<file path="src/rtl/forwarding_scoreboard.sv">
// rtl/forwarding_scoreboard.sv - in-flight destination scoreboard with forward select and load-use stall
module forwarding_scoreboard #(
  parameter int N          = 5,
  parameter int DEPTH      = 3,
  parameter int NSRC       = 2,
  parameter int LOAD_STAGE = 1,
  parameter int CW         = 16,
  localparam int SELW      = $clog2(DEPTH + 1)
) (
  input  logic                 clk,
  input  logic                 rst,
  input  logic                 issue_valid,
  input  logic [N-1:0]         issue_rd,
  input  logic                 issue_we,
  input  logic                 issue_is_load,
  input  logic                 flush,
  input  logic [NSRC*N-1:0]    rs_add,
  output logic [NSRC*SELW-1:0] fwd_sel,
  output logic                 stall,
  output logic [CW-1:0]        stall_count
);

  // Entry 0 is the youngest in-flight instruction; entries age by one slot per cycle.
  logic [DEPTH-1:0] valid_q, valid_d;
  logic [DEPTH-1:0] ld_q, ld_d;
  logic [N-1:0]     rd_q [DEPTH];
  logic [N-1:0]     rd_d [DEPTH];
  logic [CW-1:0]    cnt_q, cnt_d;

  logic [SELW-1:0]  src_sel [NSRC];
  logic [NSRC-1:0]  src_ld_hit;
  logic             capture;

  // Youngest-match search per source; scanning oldest-to-youngest lets the youngest hit win.
  always_comb begin
    for (int s = 0; s < NSRC; s++) begin
      src_sel[s]    = '0;
      src_ld_hit[s] = 1'b0;
      for (int i = DEPTH - 1; i >= 0; i--) begin
        if (valid_q[i] && (rd_q[i] == rs_add[s*N +: N]) && (rs_add[s*N +: N] != '0)) begin
          src_sel[s]    = SELW'(i + 1);
          src_ld_hit[s] = ld_q[i] && (i < LOAD_STAGE);
        end
      end
    end
  end

  // Pack per-source selects and raise the load-use stall unless a flush is killing the pipe.
  always_comb begin
    fwd_sel = '0;
    for (int s = 0; s < NSRC; s++) begin
      fwd_sel[s*SELW +: SELW] = src_sel[s];
    end
    stall = (|src_ld_hit) && !flush;
  end

  assign capture     = issue_valid && issue_we && (issue_rd != '0) && !stall && !flush;
  assign stall_count = cnt_q;

  // Next state: shift the pipe, insert the issuing writer or a bubble, count stalls with saturation.
  always_comb begin
    valid_d  = '0;
    ld_d     = '0;
    for (int i = 0; i < DEPTH; i++) begin
      rd_d[i] = rd_q[i];
    end
    valid_d[0] = capture;
    ld_d[0]    = capture && issue_is_load;
    rd_d[0]    = issue_rd;
    for (int i = 1; i < DEPTH; i++) begin
      valid_d[i] = valid_q[i-1];
      ld_d[i]    = ld_q[i-1];
      rd_d[i]    = rd_q[i-1];
    end
    if (flush) begin
      valid_d = '0;
    end
    cnt_d = cnt_q;
    if (stall && (cnt_q != {CW{1'b1}})) begin
      cnt_d = cnt_q + CW'(1);
    end
  end

  // State registers; reset discards every in-flight entry and the stall count.
  always_ff @(posedge clk or posedge rst) begin
    if (rst) begin
      valid_q <= '0;
      ld_q    <= '0;
      cnt_q   <= '0;
      for (int i = 0; i < DEPTH; i++) begin
        rd_q[i] <= '0;
      end
    end else begin
      valid_q <= valid_d;
      ld_q    <= ld_d;
      cnt_q   <= cnt_d;
      for (int i = 0; i < DEPTH; i++) begin
        rd_q[i] <= rd_d[i];
      end
    end
  end

endmodule

</file>
<file path="config.mk">
export PLATFORM = ihp-sg13g2
export DESIGN_NAME = forwarding_scoreboard
export DESIGN_NICKNAME = d
export VERILOG_FILES = /design/src/rtl/forwarding_scoreboard.sv
export SDC_FILE = /design/constraint.sdc
export NUM_CORES = 1
export LEC_CHECK = 0
export BUFFER_PORTS_ARGS = -buffer_cell sg13g2_buf_2
export CORE_AREA = 25 25 97 107
export DETAILED_ROUTE_END_ITERATION = 6
export DIE_AREA = 0 0 122 132
export PLACE_DENSITY = 0.95
export SYNTH_ARGS = -nofsm -noshare
export SYNTH_HDL_FRONTEND = slang
export SYNTH_SLANG_ARGS = --single-unit
</file>
<file path="constraint.sdc">
create_clock -name clk -period 2.4 [get_ports clk]
set_input_delay 0.48 -clock clk [delete_from_list [all_inputs] [get_ports clk]]
set_output_delay 0.48 -clock clk [all_outputs]
set_load 0.05 [all_outputs]
</file>
==> Word-level counts from Yosys, hierarchy flattened <==
Index checks and enable logic that the tools add are counted.
{ "word_totals": {"reg_bits": 35, "latchBits": 0, "ramBits": 0, "rom_bits": 0, "inputBits": 21, "out_inout_bits": 21, "wordCells": 48, "n_memories": 0} }
{ "op_classes": {"addsub": 1, "mul": 0, "div_mod_pow": 0, "magnitude_cmp": 0, "n_eq_ne": 7, "n_shift": 0, "mux": 9, "n_bitwise": 0, "n_reduce_logical": 25} }
{ "op_table": {"columns": ["op", "count"], "rows": [
  ["$eq 5x5->1", 6],
  ["$logic_and 1x1->1", 19],
  ["$add 16x1->16 const B", 1],
  ["$ne 16x16->1 const B", 1],
  ["$reduce_bool 5->1", 3],
  ["$mux 2", 6],
  ["$mux 3", 1],
  ["$logic_not 1->1", 2],
  ["$mux 1", 2],
  ["$reduce_or 2->1", 1]
]} }

==> Depth between registers and ports, before layout <==
Gate-level depths: netlist of the first run.
{ "depth": {"depth_word": 10, "ltp_mapped": 7, "mapped_depth_nobuf": 5} }

==> Least setup slack after synthesis of the first run <==
No wires, ideal clock.
{ "synth_timing": {"kind": "input to output", "start": "input rs_add[1]", "end": "output stall", "t_arrival_ns": 1.397, "required_ns": 1.920, "slack_ns": 0.523, "cell_stages": 6, "n_path_buf": 2, "cell_sequence": "or2_1 > a221oi_1 > a22oi_1 > buf_4 > buf_8 > nor2_1"} }
{ "synth_via": {"elab_chain_len": 6, "word_cells_on_any_way": 7, "cone_classes": "1 x eq/ne; 1 x mux; 5 x reduce/logical"} }
{ "synth_rtl": {"columns": ["element", "line_no", "source"], "rows": [
  ["start: declaration", "17", "input logic [NSRC*N-1:0] rs_add,"],
  ["$eq 5x5->1", "40", "if (valid_q[i] && (rd_q[i] == rs_add[s*N +: N]) && (rs_add[s*N +: N] != '0)) begin"],
  ["$logic_and 1x1->1", "40", null],
  ["$logic_and 1x1->1 (*)", "40", null],
  ["$mux 1 (*)", "40", null],
  ["$reduce_or 2->1 (*)", "54", "stall = (|src_ld_hit) && !flush;"],
  ["$logic_and 1x1->1 (*)", "54", null],
  ["end: declaration", "19", "output logic stall,"]
]} }
Every way passes the cells marked *; elsewhere a longest branch is shown, timed or not.

==> Worst setup path after layout of the first run <==
{ "layout_timing": {"start": "input rs_add[3]", "end": "output fwd_sel[0]"} }
{ "layout_via": {"elab_chain_len": 6, "word_cells_on_any_way": 13, "cone_classes": "3 x eq/ne; 3 x mux; 7 x reduce/logical"} }
{ "layout_rtl": {"columns": ["element", "line_no", "source"], "rows": [
  ["$eq 5x5->1", "40", null],
  ["$logic_and 1x1->1 (2 in series)", "40", null],
  ["$mux 2 (2 in series)", "40", null],
  ["$mux 2 (*)", "40", null],
  ["end: declaration", "18", "output logic [NSRC*SELW-1:0] fwd_sel,"]
]} }
Marks and branches as above.

==> metrics, run 1 <==
status=finished, final reports clean; Post-CTS Setup Inserts=0; post-synthesis compound-gate area fraction=0.0392; TritonRoute pass-1 iters=4; die width=approximately 120 µm; dpl cell area=around 3600 µm²; post-synthesis simple-gate area fraction=0.206; vias in the first global route=roughly 1,400; register area share after synthesis=0.529; R2R Path End=stall_count[11]$_DFFE_PP0P_; fin area=3780 µm²; share of post-route cells with drive strength above 1=0.259; max_slew headroom=0.853; # hold bufs at CTS=0; Syn Inst Count=165; GRT Residual Overflow=0; clock root buffer master=buf_4; H-tree lvl count=3; post-synthesis xor/xnor area fraction=0.175; Tmin final=slightly below 2 ns; top cells by area, synth=dfrbpq_1 (53%), xor2_1 (14%), nor4_1 (4.0%); max-fanout violation count=0; cell taking the most area after synthesis=dfrbpq_1; Final Util=0.665; Antenna Violating Nets Remaining=0; Placeable Area=5680 µm²; main combinational cell family by area after synthesis=simple AND/OR/NAND/NOR gates; tap cells=0; Syn Area/Cell=19.6 µm²; Power Dens Cells=301 nW/µm²; Worst Setup EP=fwd_sel[0]; nets@finish=242; Layout Area Growth over Synthesis=16.5%; die footprint=between 15,000 and 20,000 µm²; critical path launch point type=input pin; number of synthesized register bits=35; Die Y=about 130 µm; leakage=between 100 and 150 nW; DRC violations left=0; post-synthesis mux area share=0.0168; Synthesis Warnings=1; WL/cell=about 27 µm; DR vias/cell=6.04; R2R setup slack=0.77 ns; Max Fanout on Critical Path=4; largest net degree at the start of global routing=9; Post-Place Worst Slack=0.462 ns; hold path startpoint=rd_d[1]$_DFF_PP0_; RD Place Congestion=0.493; Tcrit/Tclk final=0.800; total power=1.14 mW; Worst Reg2Reg Path Length in Cells=7; Max Slew Vio Count=0; CTS tree=built; post-CTS resize count=0; Syn Nets=186; Hold Path Class=flop to flop; Setup CP Type=input pin to output port; Crit. Startpoint=rs_add[3]; Vias=1,353; DP Wirelength=4.86 mm; Layout Skew=between 0.007 and 0.008 ns; area share of the largest cell type after synthesis=0.529; 1st-iter DRT viols=68; initial antenna violation count=0; arrival time of the worst setup path=1.44 ns; worst slew pin tran=about 0.37 ns; Setup-failing EPs final=0; Yosys cell types=29; # IOs=42; Critical Path Sink Type=output port; worst vdd ir=approximately 2400 µV; f_max=521 MHz; WP data required=1.92 ns; CTS Buffer Depth=2; site row count=21; sum of negative setup slack=0 ns; Synth Cell Area=3240 µm²; cts bufs inserted=9; Num Clock Sinks=35; first-pass GRT wire length=9.37 mm; DRT Wirelength=5.97 mm; Clock transition at path regs=0.04 ns; Clock Latency Late Sink=0.22 ns; reg2reg start=rd_d[6]$_DFF_PP0_; initial core utilization=0.571; RSZ-0062 raised after global routing=no; max-cap check violation count=0; # port buffers=41; Fin. Hold Viols=0; ant diodes=0; total track usage=0.0538; post-route setup slack=0.480 ns
## synthesized netlist by cell type
cell and n:
a21o_1 3, a21oi_1 2, a221oi_1 2, a22oi_1 3, and2_1 1, and3_1 1
buf_1 1, buf_4 1, buf_8 1, dfrbpq_1 35, inv_1 12, mux2_1 3
nand2_1 11, nand2b_1 4, nand3_1 3, nand3b_1 1, nand4_1 6, nor2_1 3
nor2_2 1, nor2b_1 3, nor3_1 6, nor4_1 12, nor4_2 6, o21ai_1 1
or2_1 2, or4_1 1, or4_2 1, xnor2_1 8, xor2_1 31
## cells in the final DEF, fill, tap and decap left out, types with 4 or more instances in the layout
master / count
buf_2: 41
dfrbpq_1: 35
xor2_1: 31
inv_1: 17
nor4_1: 12
nand2_1: 11
buf_4: 9
xnor2_1: 8
buf_1: 7
nor4_2: 6
nand4_1: 6
nor3_1: 6
nand2b_1: 4
## state kept, by name, indices dropped and copies added, names as in the netlist
register     count
stall_count     16
rd_d            10
rd_q             5
valid_q          3
ld_q             1
## cells by family (layout without fill, tap and decap cells)
logic type,count (synthesis),count (layout)
buffers and inverters,15,74
multiplexers,3,3
flip-flops,35,35
AND/OR/NAND/NOR,62,62
AO/OA/AOI/OAI,11,11
XOR/XNOR,39,39
## power breakdown
| group | internal, mW | switching, mW |
|---|---|---|
| logic | 0.0300 | 0.0355 |
| clock network | 0.144 | 0.136 |
| registers | 0.782 | 0.00844 |
## critical path, stage by stage
cell	delay, ns
buf_2	0.09
nor4_1	0.26
nand2_1	0.16
nand4_1	0.09
nor2b_1	0.11
a21o_1	0.10
buf_2	0.15
## cell type report
cell class	count	area, µm²
Fill cell	261	1900
Sequential cell	35	1710
Clock buffer	9	131
Inverter	12	65.3
Clock inverter	5	27.2
Timing Repair Buffer	48	423
Multi-Input combinational cell	115	1420
## worst min-delay path by stage
stage | to | slack (ns) | cells past startpoint
detailed placement | rd_q[1]$_DFF_PP0_ | 0.22 | 0
finish | rd_q[1]$_DFF_PP0_ | 0.24 | 0
global placement | rd_q[1]$_DFF_PP0_ | 0.23 | 0
floorplan | rd_q[0]$_DFF_PP0_ | 0.22 | 0
CTS | rd_q[1]$_DFF_PP0_ | 0.24 | 0
global route | rd_q[1]$_DFF_PP0_ | 0.24 | 0
## per-layer routing
layer	routed length [µm]	track usage	share of wire	up-vias
Metal5	0	0	0	-
Metal1	-	-	-	718
Metal3	2530	0.0810	0.42	29
Metal4	152	0.00114	0.025	0
Metal2	3280	0.139	0.55	606
## per-stage QoR
stage / hold WS [ns] / cells
5_1_grt: 0.241 / 224
3_3_place_gp: 0.228 / 210
4_1_cts: 0.236 / 224
3_5_place_dp: 0.222 / 210
6_report: 0.237 / 224
2_1_floorplan: 0.217 / 165
Note: power is estimated with default switching activity, not from simulation.
==> run 2, diff against run 1 <==
- CORE_AREA: 25 25 97 107 -> 25 25 100 111
- DIE_AREA: 0 0 122 132 -> 0 0 125 136
- PLACE_DENSITY: 0.95 -> 0.89
- clock period: 2.4 -> 1.91 ns (I/O delays scaled with it)
==> metrics, run 2 (synthesis results as in run 1) <==
initial core utilization=0.524; hold_ws=0.234 ns; Vias=1,383; worst slew pin tran=0.403 ns; f_max=588 MHz; critical path launch point type=input pin; WP data required=1.53 ns; max-fanout violation count=0; DR vias/cell=between 6 and 7; Net Sw Frac=0.155; status=finished, final reports clean; clock root buffer master=buf_4; P_int=1.20 mW; site row count=22; R2R setup slack=just under 0.3 ns; post-route setup slack=0.210 ns; most common cell after layout, fill and taps aside=buf_2; Clock Latency Late Sink=0.22 ns; grt peak-use layer=Metal2; largest net degree at the start of global routing=9; dpl cell area=3640 µm²; Num Clock Sinks=35; nets@finish=244; 1st-iter DRT viols=83; Max Slew Vio Count=0; Post-CTS Setup Inserts=0; Max Fanout on Critical Path=4; commonest cells after routing, fill and taps aside=buf_2 (44), dfrbpq_1 (35), xor2_1 (31); GRT Residual Overflow=0; Tcrit/Tclk final=0.890; GR Util Metal4=0; ant diodes=0; Placeable Area=6190 µm²; Clock transition at path regs=0.04 ns; Flop pwr share=0.699; Antenna Violating Nets Remaining=0; Die Y=136 µm; fin area=3800 µm²; post-CTS resize count=0; CTS tree=built; # hold bufs at CTS=0; max_slew headroom=0.839; total track usage=0.0530; Tmin final=1.70 ns; vias in the first global route=between 1,000 and 1,500; Critical Path Sink Type=output port; arrival time of the worst setup path=roughly 1.3 ns; first-pass GRT wire length=9.70 mm; DRC violations left=0; Layout Area Growth over Synthesis=17.1%; Fin. Hold Viols=0; H-tree lvl count=3; max-cap check violation count=0; Metal3 GRT Util=0.0665; RD Place Congestion=just over 0.5; number of flip-flops in the largest register=16; RSZ-0062 raised after global routing=no; Setup-failing EPs final=0; Finished Layout Cells=between 200 and 250; Power Dens Cells=374 nW/µm²; Setup CP Type=input pin to output port; tap cells=0; # port buffers=41; fillcell total=~300; # IOs=42; DRT Wirelength=6.16 mm; die width=125 µm; Hold Path Class=flop to flop; leakage=172 nW; Clock power frac=0.244; die footprint=17,000 µm²; TritonRoute pass-1 iters=6; Placed Instances=212; WL/cell=27.3 µm; Layout Skew=0.00522 ns; Metal2 Resource Use GR=0.158; cts bufs inserted=9; CTS Buffer Depth=2; combinational fraction of design power=0.058; share of post-route cells with drive strength above 1=0.270; Post-Place Worst Slack=0.110 ns; sum of negative setup slack=0 ns; initial antenna violation count=0; DP Wirelength=4.92 mm; Net Sw Power=0.220 mW; worst vdd ir=2210 µV
[run 2: cell count changes in the layout (fill, tap and decap cells not counted)]
cell and change:
buf_1 -1, buf_2 +3
[run 2: layout make-up]
class / instances / area [µm²] / area share
Sequential cell: 35 / 1710 / 0.452
Multi-Input combinational cell: 115 / 1420 / 0.373
Timing Repair Buffer: 50 / 443 / 0.117
Clock buffer: 9 / 131 / 0.0344
Inverter: 12 / 65.3 / 0.0172
Clock inverter: 5 / 27.2 / 0.00717
[run 2: worst max-delay path: stages]
cell and delay (ns):
buf_2 0.09, xor2_1 0.12, nor4_1 0.20, nand4_1 0.18
nor2b_1 0.11, a21o_1 0.10, buf_2 0.14
[run 2: worst paths after layout]
| path | startpoint | to | cells after the start |
|---|---|---|---|
| setup / recovery | rs_add[4] | fwd_sel[0] | 7 |
| hold / removal | rd_d[3]$_DFF_PP0_ | rd_q[3]$_DFF_PP0_ | 0 |
| setup reg to reg | rd_d[6]$_DFF_PP0_ | stall_count[11]$_DFFE_PP0P_ | 7 |
| hold reg to reg | rd_d[3]$_DFF_PP0_ | rd_q[3]$_DFF_PP0_ | 0 |
| max in group asynchronous | rst | ld_q[0]$_DFF_PP0_ | 4 |
| min in group asynchronous | rst | stall_count[7]$_DFFE_PP0P_ | 2 |
[run 2: metal layers]
layer	vias up	wire length (µm)
Metal2	636	3760
Metal4	0	144
Metal1	723	-
Metal3	24	2260
Metal5	-	0
[run 2: per-stage QoR]
step / power, mW / utilization
finish: 1.42 / 0.613
global route: 1.47 / 0.613
CTS: 1.43 / 0.613
global placement: 1.08 / 0.588
floorplan: 1.05 / -
detailed placement: 1.08 / 0.588
[run 2: power groups by stage]
stage / clock (mW) / sequential (mW) / combinational, mW
after global placement: 0 / 1.00 / 0.0804
after floorplan: 0 / 1.00 / 0.0466
after detailed placement: 0 / 1.00 / 0.0812
after CTS: 0.354 / 0.993 / 0.0819
after global routing: 0.382 / 0.994 / 0.0894
final: 0.346 / 0.993 / 0.0821
==> run 3, diff against run 2 <==
- CORE_AREA: 25 25 100 111 -> 25 25 99 109
- CTS_BUF_LIST: not set -> sg13g2_buf_2 sg13g2_buf_4 sg13g2_buf_8
- DIE_AREA: 0 0 125 136 -> 0 0 124 134
- PLACE_DENSITY: 0.89 -> 0.92
==> metrics, run 3 (synthesis results as in run 1) <==
tap cells=0; Clock Latency Late Sink=around 0.22 ns; Tmin final=1.69 ns; GRT Residual Overflow=0; DRT Wirelength=6.00 mm; Setup-failing EPs final=0; fin area=3790 µm²; 1st-iter DRT viols=76; total power=1.42 mW; Flop pwr share=0.700; max-cap check violation count=0; Die Y=134 µm; Layout Skew=~0.0044 ns; die footprint=about 17,000 µm²; vias in the first global route=1,433; initial core utilization=0.556; dpl cell area=about 3600 µm²; P_int=1.20 mW; commonest cells after routing, fill and taps aside=buf_2 (43), dfrbpq_1 (35), xor2_1 (31); critical path launch point type=input pin; Clock transition at path regs=0.04 ns; initial antenna violation count=0; Placed Instances=~210; highest metal used=Metal4; Post-CTS Setup Inserts=0; f_max=593 MHz; WL/cell=26.6 µm; site row count=21; Final Util=0.651; combinational fraction of design power=0.058; DR vias/cell=6.15; post-CTS resize count=0; Antenna Violating Nets Remaining=0; Clock power frac=0.242; # IOs=42; total track usage=0.0522; DRC violations left=0; ant diodes=0; clock root buffer master=buf_4; cts bufs inserted=9; Layout Area Growth over Synthesis=17.1%; hold_ws=0.239 ns; sum of negative setup slack=0 ns; RD Place Congestion=0.549; Max Slew Vio Count=0; Critical Path Sink Type=output port; arrival time of the worst setup path=between 1 and 1.5 ns; Num Clock Sinks=35; Net Sw Power=0.217 mW; CTS tree=built; Hold Path Class=flop to flop; max_slew headroom=0.852; Tcrit/Tclk final=0.883; leakage=146 nW; worst slew pin tran=0.372 ns; worst vdd ir=8070 µV; Fin. Hold Viols=0; most common cell after layout, fill and taps aside=buf_2; CTS Buffer Depth=2; first-pass GRT wire length=9.45 mm; RSZ-0062 raised after global routing=no; Max Fanout on Critical Path=4; Setup CP Type=input pin to output port; Net Sw Frac=0.153; die width=between 100 and 150 µm; DP Wirelength=5.08 mm; status=finished, final reports clean; TritonRoute pass-1 iters=4; share of post-route cells with drive strength above 1=0.265; number of flip-flops in the largest register=16; WP data required=1.53 ns; Power Dens Cells=374 nW/µm²; # port buffers=between 40 and 50; H-tree lvl count=3; Vias=1,391; Post-Place Worst Slack=0.184 ns; Finished Layout Cells=226; post-route setup slack=around 0.22 ns; WL Metal4=124 µm; largest net degree at the start of global routing=9; nets@finish=244; Placeable Area=5830 µm²; wl on Metal2=between 3 and 4 mm; max-fanout violation count=0; # hold bufs at CTS=0; Metal3 routed WL=roughly 2.6 mm
run 3: worst max-delay path, cell delays in order:
cell and delay [ns]:
buf_2 0.09, xor2_1 0.11, nor4_1 0.20, nand4_1 0.18
nor2b_1 0.10, a21o_1 0.10, buf_2 0.14
run 3: worst paths after layout:
kind	cells after the start	end	startpoint	slack, ns
setup / recovery	7	fwd_sel[2]	rs_add[7]	0.22
hold / removal	0	rd_q[0]$_DFF_PP0_	rd_d[0]$_DFF_PP0_	0.24
setup reg to reg	7	stall_count[10]$_DFFE_PP0P_	rd_d[6]$_DFF_PP0_	0.41
hold reg to reg	0	rd_q[0]$_DFF_PP0_	rd_d[0]$_DFF_PP0_	0.24
max in group asynchronous	4	rd_q[4]$_DFF_PP0_	rst	0.98
min in group asynchronous	2	stall_count[1]$_DFFE_PP0P_	rst	0.44
run 3: layout make-up:
class / instances / area [µm²]
fillers: 303 / 2040
clock buffers: 9 / 131
clock inverters: 5 / 27.2
multi-input cells: 115 / 1420
inverters: 12 / 65.3
flip-flops and latches: 35 / 1710
repair buffers: 50 / 441
run 3: power groups by stage:
stage	Combinational, mW	Clock (mW)	Sequential [mW]
floorplan	0.0466	0	1.00
global placement	0.0791	0	1.00
detailed placement	0.0816	0	1.00
CTS	0.0816	0.350	0.993
global route	0.0896	0.378	0.994
finish	0.0817	0.343	0.993
run 3: layer usage:
metal / GRT usage / vias up
Metal4: 0 / 0
Metal5: 0 / -
Metal2: 0.138 / 634
Metal3: 0.0786 / 34
Metal1: - / 723
